===== src/rtl/instr_fetch_pkg.sv =====
`default_nettype none
// ============================================================================
// Module   : instr_fetch_pkg
// Brief    : Core-wide instruction-word constants and opcode helpers.
// Revision : 1.0 - initial release
// ============================================================================
package instr_fetch_pkg;

    localparam int c_INSTR_W = 16;
    localparam int c_OPC_MSB = 15;
    localparam int c_OPC_LSB = 13;
    localparam int c_OPC_W   = c_OPC_MSB - c_OPC_LSB + 1;

    typedef logic [c_INSTR_W-1:0] instr_t;
    typedef logic [c_OPC_W-1:0]   opcode_t;

    localparam opcode_t c_RFORMAT  = 3'b000;
    localparam opcode_t c_LOADW    = 3'b001;
    localparam opcode_t c_STOREW   = 3'b010;
    localparam opcode_t c_BRANCHEQ = 3'b011;
    localparam opcode_t c_JUMP     = 3'b100;
    localparam opcode_t c_JMPG     = 3'b111;

    function automatic opcode_t getOpcode(input instr_t instr);
        return instr[c_OPC_MSB:c_OPC_LSB];
    endfunction

endpackage
`default_nettype wire


===== src/rtl/instr_fetch_if.sv =====
`default_nettype none
// ============================================================================
// Module   : instr_fetch_if
// Brief    : Fetch-stage bundle: imem req/ack, redirect, IF/ID valid/ready.
// Revision : 1.0 - initial release
// ============================================================================
interface instr_fetch_if
    import instr_fetch_pkg::*;
#(
    parameter int ADDR_W = 16
);

    logic              imem_req;
    logic [ADDR_W-1:0] imem_addr;
    logic              imem_ack;
    instr_t            imem_rdata;
    logic              redirect_valid;
    logic [ADDR_W-1:0] redirect_pc;
    logic              if_valid;
    logic              if_ready;
    instr_t            if_instr;
    logic [ADDR_W-1:0] if_pc;
    opcode_t           if_opcode;

    modport master (
        output imem_req, imem_addr, if_valid, if_instr, if_pc, if_opcode,
        input  imem_ack, imem_rdata, redirect_valid, redirect_pc, if_ready
    );

    modport slave (
        input  imem_req, imem_addr, if_valid, if_instr, if_pc, if_opcode,
        output imem_ack, imem_rdata, redirect_valid, redirect_pc, if_ready
    );

endinterface
`default_nettype wire


===== src/rtl/instr_fetch_if_id_buf.sv =====
`default_nettype none
// ============================================================================
// Module   : if_id_buf
// Brief    : Single-entry valid/ready register slice holding instr and pc.
// Revision : 1.0 - initial release
// ============================================================================
module if_id_buf
    import instr_fetch_pkg::*;
#(
    parameter int ADDR_W = 16
) (
    input  logic              clk,
    input  logic              rst,
    input  logic              i_flush,
    input  logic              i_load,
    input  instr_t            i_instr,
    input  logic [ADDR_W-1:0] i_pc,
    input  logic              i_ready,
    output logic              o_valid,
    output instr_t            o_instr,
    output logic [ADDR_W-1:0] o_pc
);

    logic              r_valid;
    instr_t            r_instr;
    logic [ADDR_W-1:0] r_pc;

    // Loads only arrive when the slot drains this edge, so load wins over drain.
    always_ff @(posedge clk) begin
        if (rst) begin
            r_valid <= 1'b0;
            r_instr <= '0;
            r_pc    <= '0;
        end else begin
            if (i_flush) begin
                r_valid <= 1'b0;
            end else if (i_load) begin
                r_valid <= 1'b1;
            end else if (i_ready) begin
                r_valid <= 1'b0;
            end
            if (i_load && !i_flush) begin
                r_instr <= i_instr;
                r_pc    <= i_pc;
            end
        end
    end

    assign o_valid = r_valid;
    assign o_instr = r_instr;
    assign o_pc    = r_pc;

endmodule
`default_nettype wire


===== src/rtl/instr_fetch.sv =====
`default_nettype none
// ============================================================================
// Module   : instr_fetch
// Brief    : PC, imem req/ack fetch FSM with redirect/kill, IF/ID buffer.
// Revision : 1.0 - initial release
// ============================================================================
module instr_fetch
    import instr_fetch_pkg::*;
#(
    parameter int                ADDR_W   = 16,
    parameter logic [ADDR_W-1:0] RESET_PC = '0
) (
    input  logic          clk,
    input  logic          rst,
    instr_fetch_if.master bus
);

    typedef enum logic [1:0] {
        S_RUN  = 2'd0,
        S_WAIT = 2'd1,
        S_KILL = 2'd2
    } state_t;

    state_t            r_state;
    logic [ADDR_W-1:0] r_pc;
    logic [ADDR_W-1:0] r_reqAddr;

    logic              w_bufFree;
    logic              w_req;
    logic [ADDR_W-1:0] w_addr;
    logic              w_fire;
    logic              w_fill;
    logic [ADDR_W-1:0] w_pcInc;

    // WAIT and KILL keep the request up regardless of decode backpressure:
    // it was only raised when the buffer was guaranteed free for its data.
    assign w_bufFree = !bus.if_valid || bus.if_ready;
    assign w_req     = !rst && ((r_state == S_RUN) ? w_bufFree : 1'b1);
    assign w_addr    = (r_state == S_RUN) ? r_pc : r_reqAddr;
    assign w_fire    = w_req && bus.imem_ack;
    assign w_fill    = w_fire && !bus.redirect_valid && (r_state != S_KILL);
    assign w_pcInc   = w_addr + ADDR_W'(1);

    always_ff @(posedge clk) begin
        if (rst) begin
            r_state   <= S_RUN;
            r_pc      <= RESET_PC;
            r_reqAddr <= RESET_PC;
        end else if (bus.redirect_valid) begin
            r_pc      <= bus.redirect_pc;
            r_reqAddr <= w_addr;
            r_state   <= (w_req && !bus.imem_ack) ? S_KILL : S_RUN;
        end else begin
            case (r_state)
                S_RUN: begin
                    if (w_fire) begin
                        r_pc <= w_pcInc;
                    end else if (w_req) begin
                        r_state   <= S_WAIT;
                        r_reqAddr <= r_pc;
                    end
                end
                S_WAIT: begin
                    if (bus.imem_ack) begin
                        r_pc    <= w_pcInc;
                        r_state <= S_RUN;
                    end
                end
                S_KILL: begin
                    if (bus.imem_ack) begin
                        r_state <= S_RUN;
                    end
                end
                default: r_state <= S_RUN;
            endcase
        end
    end

    assign bus.imem_req  = w_req;
    assign bus.imem_addr = w_addr;

    if_id_buf #(
        .ADDR_W (ADDR_W)
    ) u_ifIdBuf (
        .clk     (clk),
        .rst     (rst),
        .i_flush (bus.redirect_valid),
        .i_load  (w_fill),
        .i_instr (bus.imem_rdata),
        .i_pc    (w_addr),
        .i_ready (bus.if_ready),
        .o_valid (bus.if_valid),
        .o_instr (bus.if_instr),
        .o_pc    (bus.if_pc)
    );

    assign bus.if_opcode = getOpcode(bus.if_instr);

endmodule
`default_nettype wire


===== src/flat_wrapper.sv =====
// flat-port wrapper written by rule: the top's interface ports become plain ports
module instr_fetch_flat import instr_fetch_pkg::*;
#(
    parameter int                ADDR_W   = 16,
    parameter logic [ADDR_W-1:0] RESET_PC = '0
)
  (clk, rst, bus_imem_req, bus_imem_addr, bus_if_valid, bus_if_instr, bus_if_pc, bus_if_opcode, bus_imem_ack, bus_imem_rdata, bus_redirect_valid, bus_redirect_pc, bus_if_ready);
  instr_fetch_if #(.ADDR_W(ADDR_W)) bus_i ();
  input  logic clk;
  input  logic rst;
  output wire logic [$bits(bus_i.imem_req)-1:0] bus_imem_req;
  output wire logic [$bits(bus_i.imem_addr)-1:0] bus_imem_addr;
  output wire logic [$bits(bus_i.if_valid)-1:0] bus_if_valid;
  output wire logic [$bits(bus_i.if_instr)-1:0] bus_if_instr;
  output wire logic [$bits(bus_i.if_pc)-1:0] bus_if_pc;
  output wire logic [$bits(bus_i.if_opcode)-1:0] bus_if_opcode;
  input wire logic [$bits(bus_i.imem_ack)-1:0] bus_imem_ack;
  input wire logic [$bits(bus_i.imem_rdata)-1:0] bus_imem_rdata;
  input wire logic [$bits(bus_i.redirect_valid)-1:0] bus_redirect_valid;
  input wire logic [$bits(bus_i.redirect_pc)-1:0] bus_redirect_pc;
  input wire logic [$bits(bus_i.if_ready)-1:0] bus_if_ready;
  assign bus_imem_req = bus_i.imem_req;
  assign bus_imem_addr = bus_i.imem_addr;
  assign bus_if_valid = bus_i.if_valid;
  assign bus_if_instr = bus_i.if_instr;
  assign bus_if_pc = bus_i.if_pc;
  assign bus_if_opcode = bus_i.if_opcode;
  assign bus_i.imem_ack = bus_imem_ack;
  assign bus_i.imem_rdata = bus_imem_rdata;
  assign bus_i.redirect_valid = bus_redirect_valid;
  assign bus_i.redirect_pc = bus_redirect_pc;
  assign bus_i.if_ready = bus_if_ready;
  instr_fetch #(.ADDR_W(ADDR_W), .RESET_PC(RESET_PC)) u_core (.clk(clk), .rst(rst), .bus(bus_i));
endmodule

===== config.mk =====
export PLATFORM = ihp-sg13g2
export DESIGN_NAME = instr_fetch_flat
export DESIGN_NICKNAME = d
export VERILOG_FILES = /design/src/rtl/instr_fetch_pkg.sv /design/src/rtl/instr_fetch_if.sv /design/src/rtl/instr_fetch_if_id_buf.sv /design/src/rtl/instr_fetch.sv /design/src/flat_wrapper.sv
export SDC_FILE = /design/constraint.sdc
export NUM_CORES = 1
export LEC_CHECK = 0
export BUFFER_PORTS_ARGS = -buffer_cell sg13g2_buf_2
export CAP_MARGIN = 10
export CELL_PAD_IN_SITES_DETAIL_PLACEMENT = 1
export CELL_PAD_IN_SITES_GLOBAL_PLACEMENT = 2
export CORE_MARGIN = 20
export CORE_UTILIZATION = 23
export DETAILED_ROUTE_END_ITERATION = 16
export GPL_TIMING_DRIVEN = 0
export PLACE_DENSITY_LB_ADDON = 0.1
export SLEW_MARGIN = 0
export SYNTH_ARGS = -nofsm -noshare
export SYNTH_HDL_FRONTEND = slang
export SYNTH_SLANG_ARGS = --single-unit

===== constraint.sdc =====
create_clock -name clk -period 1.6 [get_ports clk]
set_clock_uncertainty 0.05 [all_clocks]
set_input_delay 0.32 -clock clk [delete_from_list [all_inputs] [get_ports clk]]
set_output_delay 0.32 -clock clk [all_outputs]
set_load 0.005 [all_outputs]

### Yosys cells after proc, flatten, opt, wreduce, memory -nomap -nowiden

Cells that the tools add are included.
W data, S select, Z words.

| cells by class | value |
|---|---|
| equality and inequality tests | 9 |
| mux-type cells | 18 |
| add/sub/neg operators | 1 |
| reductions and logical operators | 21 |

Operator list:

| kind | count |
|---|---|
| $mux W16 | 8 |
| $pmux W16 S2 | 1 |
| $add A16 B1 Y16 const B | 1 |
| $mux W2 | 5 |
| $reduce_and A3 Y1 | 3 |
| $logic_and A1 B1 Y1 | 6 |
| $ne A3 B2 Y1 const B | 2 |
| $ne A3 B3 Y1 const B | 2 |
| $reduce_bool A2 Y1 | 3 |
| $logic_not A1 Y1 | 4 |
| $ne A2 B2 Y1 const B | 2 |
| $pmux W2 S2 | 1 |
| $reduce_or A2 Y1 | 2 |
| $mux W1 | 3 |
| $ne A3 B1 Y1 const B | 1 |
| $reduce_bool A3 Y1 | 1 |
| $eq A2 B1 Y1 const B | 1 |
| $eq A2 B2 Y1 const B | 1 |
| $logic_not A2 Y1 | 1 |
| $logic_or A1 B1 Y1 | 1 |

| storage, ports and cells | value |
|---|---|
| bits in registers | 67 |
| logic and storage cells | 55 |
| bits of input ports | 37 |
| output and inout port bits | 53 |

### Depth between registers and ports, before layout

Gate-level depths: netlist (run 1).

| logic depth | value |
|---|---|
| word-level depth | 8 |
| mapped depth | 8 |
| mapped depth without buffers | 7 |

### Cells and area by module

Synthesis (run 1) repeated with hierarchy kept, for this count alone.

| unflattened totals | value |
|---|---|
| cell total of the unflattened synthesis | 458 |
| area, all modules | 7,602.2 um^2 |

By module, submodules not included:

| module | seq. area each (um^2) | instances | area an instance (um^2) | cells each |
|---|---|---|---|---|
| instr_fetch | 1,665.6 | 1 | 4,532.3 | 312 |
| if_id_buf | 1,616.6 | 1 | 3,070.0 | 146 |

### Worst setup path after synthesis (run 1)

No wires, ideal clock.

| path | value |
|---|---|
| path kind | flip-flop to flip-flop |
| from | register u_core.r_state[1] |
| to | register u_core.r_pc[9] |
| setup time | 0.128 ns |
| required time | 1.422 ns |
| stages on the path, launching flop included | 8 |
| arrival time | 1.123 ns |
| slack | 0.300 ns |
| clock period less this slack | 1.300 ns |
| path buffers | 1 |
| cell sequence | dfrbpq_1 nor2_2 buf_8 mux2_2 nor4_2 nand3_1 xor2_1 o21ai_1 |

| between the ends | value |
|---|---|
| word-level cells in the longest chain between the ends | 6 |
| elaborated cells between the ends (all ways) | 15 |
| classes of those cells | 1 x add/sub; 3 x eq/ne; 6 x mux; 5 x reduce/logical |

RTL lines:

| what | RTL line | RTL |
|---|---|---|
| from (decl) | instr_fetch.sv:24 | `state_t r_state;` |
| from (signal assigned) | instr_fetch.sv:52 | `r_state <= (w_req && !bus.imem_ack) ? S_KILL : S_RUN;` |
| $logic_not A2 Y1 | instr_fetch.sv:38, instr_fetch.sv:39, instr_fetch.sv:54 |  |
| $mux W16 / $mux W1 (equally long branches) | instr_fetch.sv:39, instr_fetch.sv:38 |  |
| $add A16 B1 Y16 / $logic_and A1 B1 Y1 (equally long branches) | instr_fetch.sv:42, instr_fetch.sv:38 |  |
| $mux W16, or another cell as far along | instr_fetch.sv:64 | `if (bus.imem_ack) begin` |
| $pmux W16 S2 / $ne A3 B2 Y1 (equally long branches) | -- |  |
| $mux W16 / $reduce_and A3 Y1 (equally long branches) | -- |  |
| to (signal assigned) | instr_fetch.sv:50 | `r_pc <= bus.redirect_pc;` |
| to (signal assigned) | instr_fetch.sv:57 | `r_pc <= w_pcInc;` |
| to (signal assigned) | instr_fetch.sv:65 | `r_pc <= w_pcInc;` |
| to (decl) | instr_fetch.sv:25 | `logic [ADDR_W-1:0] r_pc;` |

Parallel ways exist; a longest one is shown, timed or not. The select of a mux whose other input is x is not followed.
A chain may end at the register's enable or synchronous reset.

### Worst setup path in the final report (run 1)

| path | value |
|---|---|
| from | register u_core.r_state[1] |
| to | output bus_imem_addr[15] |

| between the ends | value |
|---|---|
| word-level cells in the longest chain between the ends | 2 |

RTL lines:

| what | RTL line | RTL |
|---|---|---|
| $logic_not A2 Y1 | instr_fetch.sv:39 | `assign w_addr = (r_state == S_RUN) ? r_pc : r_reqAddr;` |
| $mux W16 | instr_fetch.sv:39 |  |
| to (decl) | flat_wrapper.sv:12 | `output wire logic [$bits(bus_i.imem_addr)-1:0] bus_imem_addr;` |

Every way passes these cells.

==> results of run 1 <==
registers in the layout, summed over array words and instances, names as in the netlist:
signal	flops
u_core.r_state	2
u_core.u_ifIdBuf.o_pc	16
u_core.u_ifIdBuf.o_instr	16
u_core.r_reqAddr	16
u_core.u_ifIdBuf.o_valid	1
u_core.r_pc	16
synth_stat cells, drive strengths merged (6+ instances only):
cell type  number  area [um2]
nand2          78       566.1
dfrbpq         67        3282
a21oi          43       390.1
nor2           39       286.7
buf            31       263.1
mux2           23       420.9
nor3           18       170.6
o21ai          16       145.2
nor2b          13       117.9
or2            11       99.79
inv            10       54.43
a22oi           9       97.64
and2            6       54.43
nand3           6       54.43
xor2            6       87.09
worst max-delay path: stages (launching register included):
cell      delay [ns]
dfrbpq_2        0.19
nor2_2          0.09
buf_8           0.11
buf_8           0.07
buf_8           0.08
mux2_2          0.21
buf_2           0.09
placed cells by master, fill, tap and decap left out, types with 3 or more instances in the layout:
cell	instances
inv_1	23
a21oi_1	43
tiehi	67
nor2_1	38
mux2_2	14
xnor2_1	4
o21ai_1	16
dfrbpq_1	65
buf_8	9
buf_2	100
nand2_1	78
nand2b_1	4
a21o_1	3
nand3b_1	3
buf_16	16
buf_1	47
mux2_1	9
nor3_1	17
or2_1	11
a22oi_1	9
nand3_1	6
and2_1	6
a221oi_1	4
xor2_1	6
nor2b_1	11
per-layer routing:
metal   wire length [um]  track usage [%]
Metal2              9560            14.03
Metal3              8913            10.31
Metal5                 0                0
Metal4               106                0
logic make-up after synthesis:
kind of cell           count (synthesis)  share of synthesized area (%)
XOR/XNOR                              10                          2.257
multiplexers                          23                          6.547
AND/OR/NAND/NOR                      186                          23.76
other                                  1                         0.1129
AO/OA/AOI/OAI                         75                          11.34
buffers and inverters                 41                          4.938
flip-flops                            67                          51.05
metrics by stage:
stage | setup slack, ns | instances | instance area (um2) | utilization [%] | TNS (ns)
floorplan | 0.2995 | 469 | 6909 | - | 0
global placement | -0.1879 | 558 | 7717 | 28.42 | -0.7887
detailed placement | -0.4573 | 582 | 7891 | 29.06 | -11.08
CTS | 0.003687 | 623 | 8938 | 32.92 | 0
global route | -0.0005345 | 624 | 8961 | 33.01 | -0.0005345
finish | 0.08355 | 624 | 8961 | 33.01 | 0
power by group:
part	switching [W]	total [W]	internal, W
Combinational	0.000233	0.000436	0.000203
Sequential	0.0000323	0.00240	0.00236
Clock	0.000654	0.00217	0.00152
Total	0.000919	0.00501	0.00409
worst paths after layout:
check,slack [ns],cells after the start,startpoint,endpoint
hold reg to reg,0.24,2,u_core.u_ifIdBuf.o_instr[0],u_core.u_ifIdBuf.o_instr[0]
hold / removal,0.14,3,bus_imem_rdata[3],u_core.u_ifIdBuf.o_instr[3]
setup / recovery,0.08,6,u_core.r_state[1],bus_imem_addr[15]
setup reg to reg,0.13,7,u_core.r_state[1],u_core.r_pc[12]
layout make-up:
class                   instances  area, um2  share of cell area, %
clock inverters                13      70.76                 0.7896
clock buffers                  17      749.3                  8.362
plain buffers                  29      250.4                  2.794
inverters                      10      54.43                 0.6074
multi-input cells             294       2863                  31.95
repair buffers                127       1201                  13.40
tie cells                      67      486.3                  5.426
flip-flops and latches         67       3286                  36.67
what timing repair did:
action,in CTS,in global routing
hold endpoints to repair,0,0
resized for setup,35,7
endpoints found under the setup margin,49,48
pin swaps,1,2
setup buffers,12,2
==> results.cfg, run 1 <==
[synth]
netlist_area_mm2 = 0.006430
ys_types = 31
synth_warnings = 1
synth_cells = 403
ys_ff_latch = 67
synth_ff_type = dfrbpq_1
syn_area_per_cell_um2 = 15.96
ys_seq_area_share_pct = 51.05

[sta]
relSlewSlack_pct = 88.42
finalHoldViolCount = 0
fin_crit_ns = 1.516
hold_slack_ns = 0.1395
slew_viol_final = 0
fin_crit_sh_pct = 94.78
finalSetupViolCount = 0
tightest_slew_ns = 0.2904
fmax_mhz = 659.4
drv_fanout = 1

[outcome]
violations = fanout limit
status = complete, but fails checks

[route]
drt_iter0_drc = 108
route.detailed.drc = 0
drt_pass1_iterations = 4
wl_um = 18580
wire_per_inst_um = 29.78
vias = 3246
drt-vias-per-instance = 5.202
ant_nets = 0

[global_route]
grt_max_degree = 17
grt_remaining_overflow = 0
grt_usage_pct = 5.992
antenna_found_initial = 0
grt_pass1_wl_um = 27370
first_global_vias = 3652

[power]
max-vdd-ir-drop_uv = 20940
power.leakage_nw = 1132
total_power_w = 0.005007
power.density_mw_per_mm2 = 558.7

[clock_network]
clock_sinks = 67
cts_max_level = 4
clkSlewWorstSetupHoldPaths_ns = 0.03
cts_tree = built
cts_hold_buf = 0
ctsRootBufferMaster = buf_8
clock_latency_ns = 0.30
cts_buffer_depth = 2
cts_buffers = 17

[min_path]
hold_path_class = input port to flop

[critical_path]
start_kind = flop
required_ns = 1.23
end_kind = output pin
critPathArrivalTime_ns = 1.15
worstPathMaxFanout = 8
worstSetupPathType = flop to output pin

[place]
place_congestion = 0.4818
portBuffers = 89
hpwl_um = 14700

[die]
rows = 43
die_w_um = 207.2
coreArea_mm2 = 0.02715
tapCellCount = 0
die_y_um = 207.2
start_util_pct = 23.68
io_pins = 90
dieArea_mm2 = 0.04293

[finish]
syn2layout_area_growth_pct = 39.36
fillCellCount = 1994
layout.nets = 650
drive_gt1_share_pct = 23.72
diodes = 0

[job]
cap_viol_max_count = 0
Note: power is estimated with default switching activity, not from simulation.
==> inputs of run 2 (changes only) <==
--- a/config.mk
+++ b/config.mk
@@ -5,13 +5,13 @@
 export SDC_FILE = /design/constraint.sdc
 export NUM_CORES = 1
 export LEC_CHECK = 0
-export BUFFER_PORTS_ARGS = -buffer_cell sg13g2_buf_2
 export CAP_MARGIN = 10
 export CELL_PAD_IN_SITES_DETAIL_PLACEMENT = 1
 export CELL_PAD_IN_SITES_GLOBAL_PLACEMENT = 2
 export CORE_MARGIN = 20
 export CORE_UTILIZATION = 23
 export DETAILED_ROUTE_END_ITERATION = 16
+export DONT_BUFFER_PORTS = 1
 export GPL_TIMING_DRIVEN = 0
 export PLACE_DENSITY_LB_ADDON = 0.1
 export SLEW_MARGIN = 0
==> run 2 against run 1 <==
The run still ends with fanout limit unresolved; sequential power about the same; first-iteration DRC count down 17%; highest routed layer unchanged; combinational power down 19%; non-clock buffer count down 92; cell area down 9.2%; fmax down 0.85%; setup slack worse by 0.013 ns; critical endpoint is now bus_imem_addr[2]; power down 1.5%; critical path depth down 1; cell count down 15%.
==> results.cfg, run 2 (same netlist as run 1, synthesis figures left out) <==
[clock_network]
clock_latency_ns = 0.31
cts_max_level = 4
cts_buffers = 17
ctsRootBufferMaster = buf_8
cts_hold_buf = 0
cts_tree = built
cts_buffer_depth = 2
clock_sinks = 67
clkSlewWorstSetupHoldPaths_ns = 0.03

[die]
die_y_um = 207.2
rows = 43
die_w_um = 207.2
coreArea_mm2 = 0.02715
dieArea_mm2 = 0.04293
start_util_pct = 23.68
tapCellCount = 0
io_pins = 90

[place]
place_congestion = 0.4813
hpwl_um = 14380
dpl_cell_area_mm2 = 0.007083
portBuffers = 0

[sta]
hold_slack_ns = 0.07265
finalHoldViolCount = 0
fin_crit_sh_pct = 95.59
finalSetupViolCount = 0
fin_crit_ns = 1.529
relSlewSlack_pct = 90.34
slew_viol_final = 0
fmax_mhz = 653.9
rsz0062_at_grt = yes
drv_fanout = 1
tightest_slew_ns = 0.2421

[critical_path]
rrSetupSlack_ns = 0.10
end_kind = output pin
critPathArrivalTime_ns = 1.16
worstSetupPathType = flop to output pin
rr_startpoint = u_core.r_state[0]
cpLargestDelayFamily = buffers and inverters
start_kind = flop
path_cells = nor2_2 -> buf_16 -> buf_16 -> buf_1 -> mux2_2
required_ns = 1.23
r2r-end = u_core.r_pc[12]
cpPeakStageDelay_ns = 0.25
worstPathMaxFanout = 6
cp_slowest_cell = mux2_2
rr_worst_depth = 7
critPathMostFrequentCell = buf_16
timing.critical_path.buf_inv = 3

[min_path]
holdPathEnd = u_core.u_ifIdBuf.o_instr[8]
min_from = bus_imem_rdata[8]
hold_path_class = input port to flop
whs_path_depth = 2

[power]
p_int_w = 0.004032
p_seq_share_pct = 48.7
max-vdd-ir-drop_uv = 15980
switching_power_w = 0.0009002
combPwrFrac_pct = 7.2
power.leakage_nw = 1181
power.density_mw_per_mm2 = 606.2
pwr-share-clk_pct = 44.1
p_sw_share_pct = 18.25

[outcome]
status = complete, but fails checks
violations = fanout limit

[route]
drt_pass1_iterations = 4
drt-vias-per-instance = 5.579
wire_per_inst_um = 33.88
drt_iter0_drc = 90
route.detailed.drc = 0
ant_nets = 0
vias = 2968
wl_um = 18020

[finish]
mostFrequentLayoutCell = nand2_1
diodes = 0
layout.nets = 558
fillCellCount = 1986
drive_gt1_share_pct = 10.34
stdcell_area_mm2 = 0.008138
multi_input_area_mm2 = 0.002856
area.sequential_mm2 = 0.003286
utilization_pct = 29.97
final_cell_mix = nand2_1, tiehi, dfrbpq_1, buf_1, a21oi_1
syn2layout_area_growth_pct = 26.55

[global_route]
grt_pass1_wl_um = 25600
first_global_vias = 3317
antenna_found_initial = 0
grt_usage_pct = 5.692
grt_max_degree = 17
grt_remaining_overflow = 0

[job]
cap_viol_max_count = 0
[run 2: cell types whose count changed in the layout (fill, tap and decap cells not counted)]
cell    delta
buf_1      -2
inv_2      +1
buf_16     +3
inv_1      -1
mux2_1     +4
mux2_2     -4
buf_4      +1
buf_8      -7
buf_2     -87
[run 2: worst register-to-register path: cells and delay by family (launching register included)]
family,cells,stage delay [ns]
AND/OR/NAND/NOR,3,0.56
buffers and inverters,1,0.13
flip-flops,1,0.19
AO/OA/AOI/OAI,1,0.09
multiplexers,1,0.23
XOR/XNOR,1,0.14
[run 2: worst max path at each step]
stage                 startpoint                  end  slack (ns)  cells past startpoint
2_1_floorplan  u_core.r_state[1]       u_core.r_pc[9]        0.30                      7
3_3_place_gp   u_core.r_state[1]  u_core.r_reqAddr[7]       -0.01                      7
3_5_place_dp   u_core.r_state[1]      u_core.r_pc[15]       -0.51                     10
4_1_cts                      rst         bus_imem_req       0.006                      7
5_1_grt        u_core.r_state[0]     bus_imem_addr[2]       -0.02                      5
6_report       u_core.r_state[0]     bus_imem_addr[2]        0.07                      5
[run 2: layer usage]
metal   share of wire, %  wire [um]  track usage (%)
Metal5                 0          0                0
Metal4              0.36         64                0
Metal3                48       8740            9.905
Metal2                51       9219            13.19
[run 2: power by group through the flow]
stage                     Combinational (W)  Sequential (W)  Clock, W
after floorplan                    0.000223         0.00241         0
after global placement             0.000309         0.00242         0
after detailed placement           0.000330         0.00243         0
after CTS                          0.000347         0.00241   0.00223
after global routing               0.000401         0.00241   0.00231
final                              0.000353         0.00240   0.00218
[run 2: layout make-up]
cell class / instances / share of cell area [%]
Sequential cell: 67 / 40.38
Multi-Input combinational cell: 294 / 35.09
Clock buffer: 17 / 9.208
Tie cell: 67 / 5.975
Timing Repair Buffer: 34 / 4.526
Buffer: 30 / 3.255
Clock inverter: 13 / 0.8696
Inverter: 10 / 0.6912
[run 2: repair_timing]
item / 4_1_cts / 5_1_grt
setup buffers: 0 / 10
resized for setup: 24 / 14
pin swaps: 0 / 7
setup endpoints to repair: 50 / 45
gates cloned: 0 / 0
[run 2: stage by stage]
step	setup slack (ns)	setup TNS (ns)	instances	power [W]
CTS	0.006469	0	523	0.004981
global route	-0.01659	-0.03157	532	0.005121
detailed placement	-0.5107	-8.937	493	0.002755
finish	0.07061	0	532	0.004933
global placement	-0.01211	-0.03607	469	0.002734
floorplan	0.2995	0	469	0.002629
==> inputs of run 3 (changes only) <==
==> constraint.sdc (replaced) <==
create_clock -name clk -period 1.53 [get_ports clk]
set_clock_uncertainty 0.05 [all_clocks]
set_input_delay 0.306 -clock clk [delete_from_list [all_inputs] [get_ports clk]]
set_output_delay 0.306 -clock clk [all_outputs]
set_load 0.005 [all_outputs]
==> run 3 against run 2 <==
The flow still finishes with violations (fanout limit); setup slack worse by 0.018 ns; combinational power is 8.8% higher; sequential power is 5% higher; die area is the same; non-clock buffer count rose by 3; wire length up 0.12%; utilization rose by 0.39 points; cell area increased by 1.3%; largest power group unchanged; global-route usage barely moved.
==> results.cfg, run 3 (same netlist as run 1, synthesis figures left out) <==
[sta]
slew_viol_final = 0
fin_crit_sh_pct = 96.55
finalSetupViolCount = 0
fin_crit_ns = 1.477
rsz0062_at_grt = yes
hold_slack_ns = 0.05805
fmax_mhz = 677.0
tightest_slew_ns = 0.2427
relSlewSlack_pct = 90.32
drv_fanout = 1
finalHoldViolCount = 0

[critical_path]
worstPathMaxFanout = 5
end_kind = output pin
required_ns = 1.17
start_kind = flop
worstSetupPathType = flop to output pin
rr_worst_depth = 9
critPathArrivalTime_ns = 1.12

[clock_network]
clock_sinks = 67
cts_max_level = 4
cts_hold_buf = 0
clkSlewWorstSetupHoldPaths_ns = 0.03
cts_tree = built
cts_buffer_depth = 2
clock_latency_ns = 0.31
ctsRootBufferMaster = buf_8
cts_buffers = 17

[die]
tapCellCount = 0
dieArea_mm2 = 0.04293
io_pins = 90
die_w_um = 207.2
start_util_pct = 23.68
coreArea_mm2 = 0.02715
die_y_um = 207.2
rows = 43

[finish]
fillCellCount = 1977
final_cell_mix = nand2_1, tiehi, dfrbpq_1, a21oi_1, nor2_1
drive_gt1_share_pct = 12.71
layout.nets = 561
diodes = 0
utilization_pct = 30.37
instances_no_fill = 535
syn2layout_area_growth_pct = 28.22
mostFrequentLayoutCell = nand2_1

[outcome]
status = complete, but fails checks
violations = fanout limit

[job]
cap_viol_max_count = 0

[global_route]
grt_usage_pct = 5.720
antenna_found_initial = 0
grt_max_degree = 17
grt_pass1_wl_um = 25730
first_global_vias = 3332
grt_remaining_overflow = 0

[place]
dp.cells = 493
place_congestion = 0.4813
portBuffers = 0
hpwl_um = 14380

[min_path]
whs_path_depth = 2
hold_path_class = input port to flop

[power]
total_power_w = 0.005172
power.leakage_nw = 1178
power.density_mw_per_mm2 = 627.3
max-vdd-ir-drop_uv = 7562

[route]
wire_per_inst_um = 33.73
drt_iter0_drc = 111
vias = 2965
drt-vias-per-instance = 5.542
drt_pass1_iterations = 4
wl_um = 18050
ant_nets = 0
route.detailed.drc = 0
[run 3: worst max-delay path: stages (launching register included)]
cell and delay [ns]:
dfrbpq_2 0.18, nor2_2 0.12, buf_16 0.12, buf_16 0.07, buf_2 0.10, mux2_2 0.24
[run 3: repair_timing]
action / 4_1_cts / 5_1_grt
pin swaps: 2 / 11
gates resized for setup: 29 / 23
setup endpoints to repair: 54 / 58
setup buffers: 3 / 10
[run 3: stage by stage]
stage | TNS, ns | cell area (um2) | setup WS [ns]
finish | 0 | 8245 | 0.05281
global route | -0.2235 | 8245 | -0.06724
CTS | 0 | 8038 | 0.001608
detailed placement | -12.63 | 7083 | -0.5807
global placement | -0.8447 | 6909 | -0.08211
floorplan | 0 | 6909 | 0.2295
[run 3: cell type report]
type                    count  area, um2  area share (%)
flip-flops and latches     67       3286           39.85
multi-input cells         294       2859           34.68
clock buffers              17      749.3           9.089
tie cells                  67      486.3           5.898
repair buffers             37      455.4           5.524
plain buffers              30      281.2           3.411
clock inverters            13      70.76          0.8583
inverters                  10      56.25          0.6822
[run 3: path summary, 6_finish.rpt]
path | slack, ns | end | from
hold reg to reg | 0.24 | u_core.r_reqAddr[13] | u_core.r_pc[13]
setup reg to reg | 0.06 | u_core.r_pc[12] | u_core.r_state[1]
setup / recovery | 0.05 | bus_imem_addr[2] | u_core.r_state[1]
hold / removal | 0.06 | u_core.u_ifIdBuf.o_instr[8] | bus_imem_rdata[8]
[run 3: power breakdown]
part	total (W)	switching, W	internal (W)
registers	0.00251	0.0000409	0.00247
clock network	0.00228	0.000685	0.00159
logic	0.000384	0.000218	0.000166
total	0.00517	0.000943	0.00423
[run 3: layer usage]
layer | track usage [%] | wire length (um)
Metal4 | 0 | 0
Metal3 | 9.921 | 8736
Metal5 | 0 | 0
Metal2 | 13.29 | 9309
